[src/rtl/pipelined_subtractor16.sv]
`default_nettype none
// ============================================================================
// pipelined_subtractor16 : two-stage a - b - bIn, low half then high half,
//                          valid/ready on both sides.  Rev 1.0
// ============================================================================
module pipelined_subtractor16 #(
  parameter int WIDTH = 16
) (
  input  logic             clk,
  input  logic             rstN,
  input  logic             inValid,
  output logic             inReady,
  input  logic [WIDTH-1:0] a,
  input  logic [WIDTH-1:0] b,
  input  logic             bIn,
  output logic             outValid,
  input  logic             outReady,
  output logic [WIDTH-1:0] diff,
  output logic             bOut,
  output logic             overflow
);

  localparam int HALF = WIDTH / 2;

  logic            s1ValidQ, s1ValidD;
  logic [HALF-1:0] s1DiffLoQ, s1DiffLoD;
  logic            s1BorrowQ, s1BorrowD;
  logic [HALF-1:0] s1AHiQ, s1AHiD;
  logic [HALF-1:0] s1BHiQ, s1BHiD;

  logic             s2ValidQ, s2ValidD;
  logic [WIDTH-1:0] diffQ, diffD;
  logic             bOutQ, bOutD;
  logic             ovfQ, ovfD;

  logic          s2Adv;
  logic          inXfer;
  logic [HALF:0] loSum;
  logic [HALF:0] hiSum;

  assign s2Adv   = !s2ValidQ || outReady;
  assign inReady = !s1ValidQ || s2Adv;
  assign inXfer  = inValid && inReady;

  // Subtraction as a + ~b + carry, carry-in of the low half is ~bIn
  assign loSum = {1'b0, a[HALF-1:0]} + {1'b0, ~b[HALF-1:0]} + {{HALF{1'b0}}, ~bIn};
  assign hiSum = {1'b0, s1AHiQ} + {1'b0, ~s1BHiQ} + {{HALF{1'b0}}, ~s1BorrowQ};

  always_comb begin
    s1ValidD  = s1ValidQ;
    s1DiffLoD = s1DiffLoQ;
    s1BorrowD = s1BorrowQ;
    s1AHiD    = s1AHiQ;
    s1BHiD    = s1BHiQ;
    if (inXfer) begin
      s1ValidD  = 1'b1;
      s1DiffLoD = loSum[HALF-1:0];
      s1BorrowD = ~loSum[HALF];
      s1AHiD    = a[WIDTH-1:HALF];
      s1BHiD    = b[WIDTH-1:HALF];
    end else if (s2Adv) begin
      s1ValidD = 1'b0;
    end

    s2ValidD = s2ValidQ;
    diffD    = diffQ;
    bOutD    = bOutQ;
    ovfD     = ovfQ;
    if (s2Adv) begin
      s2ValidD = s1ValidQ;
      if (s1ValidQ) begin
        diffD = {hiSum[HALF-1:0], s1DiffLoQ};
        bOutD = ~hiSum[HALF];
        // Sign bits of the operands are the MSBs of the stored high halves
        ovfD  = (s1AHiQ[HALF-1] != s1BHiQ[HALF-1]) &&
                (hiSum[HALF-1] != s1AHiQ[HALF-1]);
      end
    end
  end

  always_ff @(posedge clk or negedge rstN) begin
    if (!rstN) begin
      s1ValidQ  <= 1'b0;
      s1DiffLoQ <= '0;
      s1BorrowQ <= 1'b0;
      s1AHiQ    <= '0;
      s1BHiQ    <= '0;
      s2ValidQ  <= 1'b0;
      diffQ     <= '0;
      bOutQ     <= 1'b0;
      ovfQ      <= 1'b0;
    end else begin
      s1ValidQ  <= s1ValidD;
      s1DiffLoQ <= s1DiffLoD;
      s1BorrowQ <= s1BorrowD;
      s1AHiQ    <= s1AHiD;
      s1BHiQ    <= s1BHiD;
      s2ValidQ  <= s2ValidD;
      diffQ     <= diffD;
      bOutQ     <= bOutD;
      ovfQ      <= ovfD;
    end
  end

  assign outValid = s2ValidQ;
  assign diff     = diffQ;
  assign bOut     = bOutQ;
  assign overflow = ovfQ;

endmodule
`default_nettype wire

[config.mk]
export PLATFORM = ihp-sg13g2
export DESIGN_NAME = pipelined_subtractor16
export DESIGN_NICKNAME = d
export VERILOG_FILES = /design/src/rtl/pipelined_subtractor16.sv
export SDC_FILE = /design/constraint.sdc
export NUM_CORES = 1
export LEC_CHECK = 0
export BUFFER_PORTS_ARGS = -buffer_cell sg13g2_buf_2
export CORE_MARGIN = 22
export CORE_UTILIZATION = 40
export CTS_CLUSTER_SIZE = 5
export DETAILED_ROUTE_END_ITERATION = 7
export GPL_TIMING_DRIVEN = 0
export HOLD_SLACK_MARGIN = 0.08
export SETUP_SLACK_MARGIN = 0.3
export SYNTH_ARGS = -nofsm -noshare
export SYNTH_HDL_FRONTEND = slang
export SYNTH_SLANG_ARGS = --single-unit
[constraint.sdc]
create_clock -name clk -period 1.4 [get_ports clk]
set_input_delay 0.07 -clock clk [delete_from_list [all_inputs] [get_ports clk]]
set_output_delay 0.07 -clock clk [all_outputs]
set_load 0.1 [all_outputs]
Word-level counts from Yosys, hierarchy flattened. Index checks and enable logic that the tools add are counted.

Eq/ne operators: 2. Multiplexer cells: 2. Bitwise gates (word level): 6. Reductions and logical operators: 8. Add/subtract/negate cells: 4.

Operators with widths (number): adder 8 x 8 -> 9 bit (2); adder 9 x 1 -> 9 bit (2); NOT 8 bit (2); NOT 1 bit (4); logical AND 1 bit (2); zero test 1 bit (2); logical OR 1 bit (2); 2-to-1 mux 1 bit (2); != test 1 bit (2); AND reduction 2 bit (1); nonzero test 2 bit (1).

Register bits after elaboration: 45. Output and inout bits: 20.

Longest topological paths before layout. Gate-level depths: netlist (run 1).

Depth after elaboration: 5. Mapped depth: 7. Mapped depth without buffers: 7.

Worst setup path before layout (run 1). Ideal clock, no wire load.

Path type: flip-flop to flip-flop. Start point: register s2ValidQ (netlist: outValid). End point: register s1BHiQ[3]. Cell stages (with the launch flop): 5. Library setup time: 122 ps. Arrival time: 2095 ps. Period minus slack after synthesis: 2217 ps. Path slack: -817 ps. Required time: 1278 ps. Cells stage by stage: dfrbpq_1 nand3b_1 nand2_1 buf_1 mux2_1.

Longest elaborated chain between the ends: 4.

RTL lines: from (decl) (line 31) `logic s2ValidQ, s2ValidD;`; from (signal assigned) (line 98) `s2ValidQ <= s2ValidD;`; zero test 1 bit (line 41) `assign s2Adv = !s2ValidQ || outReady;`; logical OR 1 bit (line 41); logical OR 1 bit (line 42) `assign inReady = !s1ValidQ || s2Adv;`; via inReady (line 12) `output logic inReady,`; logical AND 1 bit (line 43) `assign inXfer = inValid && inReady;`; to (signal assigned) (line 97) `s1BHiQ <= s1BHiD;`; to (decl) (line 29) `logic [HALF-1:0] s1BHiQ, s1BHiD;`.

The timed path passes the listed nets, and every way through them passes these cells. A chain may end at the register's enable or synchronous reset.

Worst setup path after layout (run 1).
Start point: register s1AHiQ[1]. End point: register diffQ[14] (netlist: diff[14]).

Longest elaborated chain between the ends: 2.

RTL lines: from (decl) (line 28) `logic [HALF-1:0] s1AHiQ, s1AHiD;`; from (signal assigned) (line 96) `s1AHiQ <= s1AHiD;`; adder 8 x 8 -> 9 bit (line 47) `assign hiSum = {1'b0, s1AHiQ} + {1'b0, ~s1BHiQ} + {{HALF{1'b0}}, ~s1BorrowQ};`; adder 9 x 1 -> 9 bit (line 47); to (signal assigned) (line 99) `diffQ <= diffD;`; to (decl) (line 32) `logic [WIDTH-1:0] diffQ, diffD;`.

Every way passes these cells.

==> results.md, run 1 <==
* P_leak at 341 nW
* RSZ-0062 raised after global routing: true
* Final RePlAce weighted congestion at 0.516
* Least-Margin Pin Slew at 0.234 ns
* Cell Area, Synth at 4410 µm²
* DR WL Metal4 at 179 µm
* Row count at 27
* Die X at 149 µm
* Share of layout cells above drive strength 1 at 26.3%
* Max-slew violations at 0
* Final nets at 413
* Fin crit share at 85.0%
* Area share of and/or/nand/nor cells after synthesis at 19.1%
* CP Launch Type: flip-flop
* Reg clk slew, reported paths at 0.05 ns
* Sequential share of the synthesized area at 50.0%
* Chip Height at 149 µm
* Post-Syn Instances at 247
* 1st-iter DRT viols at 115
* Final setup TNS at 0 ns
* Clock buffer depth at 2
* Main synth FF type: dfrbpq_1
* Top layer in use: Metal4
* Max-fanout violation count at 0
* WL final at 8980 µm
* Largest net degree at the start of global routing at 9
* DR WL/cell at 23.6 µm
* Min-delay worst type: in -> reg
* Util after Layout at 54.3%
* Setup Skew at 0.00598 ns
* I/O pins at 57
* Post-route Metal2 wirelength at 5080 µm
* Max cap viols at 0
* Synth area leaders: dfrbpq_1 50%, mux2_1 11%, o21ai_1 5.6%, nand2_1 4.6%, xnor2_1 4.6%
* Synthesis Warnings at 1
* F_max at 840 MHz
* DP HPWL at 6620 µm
* Core area at 10,700 µm²
* Tap cells at 0
* Setup CP Type: reg -> reg
* Status: complete, no violations
* Fin. Hold Viols at 0
* TritonCTS Buffers at 9
* Syn nets at 284
* Antenna diodes at 0
* Post-synth top area cell: dfrbpq_1
* Grt total ovfl at 0
* Worst skew pair latency at 0.23 ns
* Vias in the first global route at 2,124
* Total number of vias at 2,158
* Yosys cell types at 30
* PortBufs at 56
* Die area at 22,200 µm²
* Worst Setup End Kind: flip-flop
* Mapped Avg Cell Area at 17.9 µm²
* Drt pass-1 iters at 5
* Most frequent cells in the layout: 60 x buf_2, 43 x buf_1, 38 x dfrbpq_1
* ANT nets after route at 0
* Commonest non-fill, non-tap cell in the layout: buf_2
* Critical Path RT at 1.50 ns
* DR DRC count at 0
* Root Buffer: buf_4
* Initial core utilization at 41.3%
* Worst Path Arrival at 1.29 ns
* Relative slew slack at 90.7%
* Clock Sinks at 45
* Final setup viols at 0
* XOR/XNOR share of the synthesized area at 7.24%
* P&R area growth vs syn at 31.6%
* First-pass GRT wire length at 13,300 µm
* Mux cell area share after synthesis at 10.7%
* PD cells at 758 nW/µm²
* Worst-path maximum fanout at 3
* Metal3 WL at 3720 µm
* Total GRT Usage at 5.48%
* Top cell type's share of synthesized area at 50.0%
* Main combinational cell family by area after synthesis: simple AND/OR/NAND/NOR gates
* Compound-Gate Fraction of Synth Area at 10.7%
* Drt via density at 5.68
* Yosys reg bits at 45
* CTS H-tree depth at 3
* Final min period at 1.19 ns
* Max rail drop VDD at 0.00610 V
* Initial antenna violation count at 0
* CTS tree: done
## report_power, final
group	internal (W)	switching (W)	total [W]
combinational	0.000517	0.00106	0.00158
clock	0.000267	0.000294	0.000561
sequential	0.00214	0.000119	0.00226
total	0.00292	0.00148	0.00440
## metal layers
layer,GRT usage (%),vias to the layer above
Metal5,0,-
Metal3,8.12,35
Metal4,0,0
Metal2,14.6,976
Metal1,-,1147
## metrics by stage
step	setup WS [ns]	cell area (µm²)	total power, W	hold slack [ns]	std cells
2_1_floorplan	-0.375	4430	0.00340	0.167	247
3_3_place_gp	0.212	4940	0.00371	0.244	303
3_5_place_dp	0.175	5030	0.00375	0.244	316
4_1_cts	0.247	5660	0.00438	0.105	366
5_1_grt	0.152	5800	0.00459	0.118	380
6_report	0.210	5800	0.00440	0.116	380
## sequential cells by signal, summed over array words and instances, names as in the netlist
register,cells
s1BHiQ,8
overflow,1
s1AHiQ,8
s1DiffLoQ,8
diff,16
s1BorrowQ,1
outValid,1
s1ValidQ,1
bOut,1
## synthesized netlist by cell type (3+ instances only)
cell      number
nand4_1        4
inv_1          9
nand2_1       28
nand2b_2       4
mux2_1        26
dfrbpq_1      45
a21oi_1       11
a221oi_1       4
xnor2_1       14
xor2_1         8
nand3_1        3
and2_1         4
buf_1          6
o21ai_1       27
nor3_1         3
nor2b_1       10
nor2_1         6
nand2b_1      17
## cell type report
type	count	area (µm²)
Timing Repair Buffer	118	1160
Multi-Input combinational cell	186	2140
Inverter	10	58.1
Clock inverter	3	16.3
Sequential cell	45	2220
Buffer	6	58.1
Clock buffer	12	152
Fill cell	609	4880
## logic make-up (layout without fill, tap and decap cells)
group / Yosys count / after routing
simple gates: 91 / 91
compound gates: 47 / 47
flops: 45 / 45
mux: 26 / 26
xor+xnor: 22 / 22
buf+inv: 16 / 149
## critical path: stages, from the launching register on
cell and delay, ns:
dfrbpq_2 0.20, nand2b_2 0.12, o21ai_1 0.15, a21oi_2 0.07, nor3_2 0.14, buf_2 0.12
nand3_1 0.09, and4_1 0.11, o21ai_1 0.08
## final timing paths
check | from | endpoint | slack (ns) | depth (start not counted)
max reg2reg | s1AHiQ[1] | diff[14] | 0.21 | 8
min reg2reg | diff[10] | diff[10] | 0.29 | 2
min in group asynchronous | rstN | s1BHiQ[3] | 0.17 | 2
max in group asynchronous | rstN | s1AHiQ[6] | 0.56 | 4
min | a[7] | s1BorrowQ | 0.12 | 4
max | s1AHiQ[1] | diff[14] | 0.21 | 8
## repair_timing
item,4_1_cts,5_1_grt
hold buffers,20,0
pin swaps,7,13
setup buffers,15,14
resized for setup,11,8
setup endpoints to repair,21,27
hold endpoints to repair,20,0
No activity file was read; power rests on OpenSTA's default activity.
==> run 2, diff against run 1 <==
- PLACE_DENSITY: not set -> 0.59
==> results.md, run 2 (synthesized netlist as in run 1, its figures left out) <==
* Vias in the first global route at 2,056 (-3.2%)
* Tap cells at 0 (unchanged)
* Most frequent cells in the layout: 60 x buf_2, 39 x buf_1, 38 x dfrbpq_1
* CTS tree: done
* Worst skew pair latency at 0.23 ns (about the same)
* Reg clk slew, reported paths at 0.05 ns (about the same)
* Util after Layout at 54.2% (-0.10 points)
* CTS H-tree depth at 3 (unchanged)
* F_max at 893 MHz (+6.2%)
* Core area at 10,700 µm² (unchanged)
* GRT Metal2 Usage at 14.3% (-0.34 points)
* Setup CP Type: reg -> reg
* Worst Setup End Kind: flip-flop
* Row count at 27 (unchanged)
* Setup Skew at 0.00715 ns (+0.00117 ns)
* Max-fanout violation count at 0 (unchanged)
* First-pass GRT wire length at 12,900 µm (-2.9%)
* Largest net degree at the start of global routing at 9 (unchanged)
* Max-slew violations at 0 (unchanged)
* Max cap viols at 0 (unchanged)
* Final Power at 0.00438 W (-0.40%)
* Clock buffer depth at 2 (unchanged)
* Drt via density at 5.28 (-7.0%)
* Fin. Hold Viols at 0 (unchanged)
* RSZ-0062 raised after global routing: true
* Min-delay worst type: in -> reg
* Metal4 Usage GRT at 0% (unchanged)
* Initial core utilization at 41.3% (unchanged)
* P&R area growth vs syn at 31.3%
* Final min period at 1.12 ns (-0.0697 ns)
* DP HPWL at 6410 µm (-3.2%)
* ANT nets after route at 0 (unchanged)
* I/O pins at 57 (unchanged)
* Largest register FFs at 16 (unchanged)
* Drt pass-1 iters at 4 (-1)
* Setup WS post-layout at 0.280 ns (+0.0697 ns)
* DR DRC count at 0 (unchanged)
* PD cells at 757 nW/µm² (-0.22%)
* Total number of vias at 1,997 (-7.5%)
* Initial antenna violation count at 0 (unchanged)
* Share of layout cells above drive strength 1 at 26.2% (-0.13 points)
* Status: complete, no violations
* Clock Sinks at 45 (unchanged)
* Final RePlAce weighted congestion at 0.502 (-2.8%)
* Die X at 149 µm (unchanged)
* CP Launch Type: flip-flop
* PortBufs at 56 (unchanged)
* Fin crit share at 80.0% (-5.0 points)
* Relative slew slack at 90.3% (-0.36 points)
* GRT Max-Usage Layer: Metal2
* P_leak at 341 nW (about the same)
* Metal3 usage at 7.75% (-0.37 points)
* Grt total ovfl at 0 (unchanged)
* DR WL/cell at 22.2 µm (-5.9%)
* Pre-CTS setup slack at 0.179 ns (+0.00399 ns)
* Root Buffer: buf_4
* Max rail drop VDD at 0.0102 V (+67%)
* Hold WS at 0.108 ns (-0.00810 ns)
* Antenna diodes at 0 (unchanged)
* TritonCTS Buffers at 9 (unchanged)
* WL final at 8410 µm (-6.4%)
* Die area at 22,200 µm² (unchanged)
* Chip Height at 149 µm (unchanged)
* Total GRT Usage at 5.30% (-0.18 points)
* Commonest non-fill, non-tap cell in the layout: buf_2
* 1st-iter DRT viols at 66 (-43%)
* Worst-path maximum fanout at 4 (+1)
* Least-Margin Pin Slew at 0.243 ns (+0.00900 ns)
* # fillers at 604 (-0.82%)
* Critical Path RT at 1.51 ns (about the same)
* Worst Path Arrival at 1.23 ns (-0.06 ns)
* Final setup viols at 0 (unchanged)
* Final nets at 410 (-0.73%)
## run 2: report_power, final
group | switching (W) | total (W) | internal, W
clock | 0.000292 | 0.000567 | 0.000275
combinational | 0.00104 | 0.00156 | 0.000518
sequential | 0.000114 | 0.00225 | 0.00214
## run 2: worst max-delay path: stages, from the launching register on
cell	delay [ns]
dfrbpq_2	0.19
nand2b_1	0.08
a21o_2	0.17
a21oi_2	0.10
nor3_2	0.07
o21ai_1	0.13
mux2_1	0.19
o21ai_1	0.07
## run 2: metrics by stage
| step | cell area [µm²] | setup TNS, ns | std cells |
|---|---|---|---|
| after floorplan | 4430 | -8.86 | 247 |
| after global placement | 4940 | 0 | 303 |
| after detailed placement | 5040 | 0 | 317 |
| after CTS | 5700 | 0 | 370 |
| after global routing | 5790 | 0 | 378 |
| final | 5790 | 0 | 378 |
## run 2: layout make-up
class | count | area [µm²] | area share (%)
plain buffers | 6 | 58.1 | 1.00
clock buffers | 13 | 160 | 2.76
clock inverters | 3 | 16.3 | 0.282
inverters | 10 | 58.1 | 1.00
multi-input cells | 186 | 2120 | 36.7
flip-flops and latches | 45 | 2220 | 38.3
repair buffers | 115 | 1160 | 20.0
## run 2: repair_timing
| item | 4_1_cts | 5_1_grt |
|---|---|---|
| hold buffers | 21 | 0 |
| endpoints found under the setup margin | 20 | 26 |
| hold endpoints to repair | 20 | 0 |
| pin swaps | 9 | 10 |
| resized for setup | 9 | 9 |
| setup buffers | 16 | 8 |
## run 2: path summary, 6_finish.rpt
check                      cells past startpoint  startpoint  slack [ns]   endpoint
setup / recovery                               7   s1BorrowQ        0.28   overflow
hold / removal                                 4        a[7]        0.11  s1BorrowQ
setup reg to reg                               7   s1BorrowQ        0.28   overflow
hold reg to reg                                2    diff[12]        0.28   diff[12]
max in group asynchronous                      4        rstN        0.66    diff[0]
min in group asynchronous                      2        rstN        0.17  s1BHiQ[7]
## run 2: layer usage
metal   routed length (µm)  share of wire [%]  vias up
Metal2                4860                 58      827
Metal1                   -                  -     1144
Metal5                   0                  0        -
Metal3                3440                 41       26
Metal4                 119                1.4        0
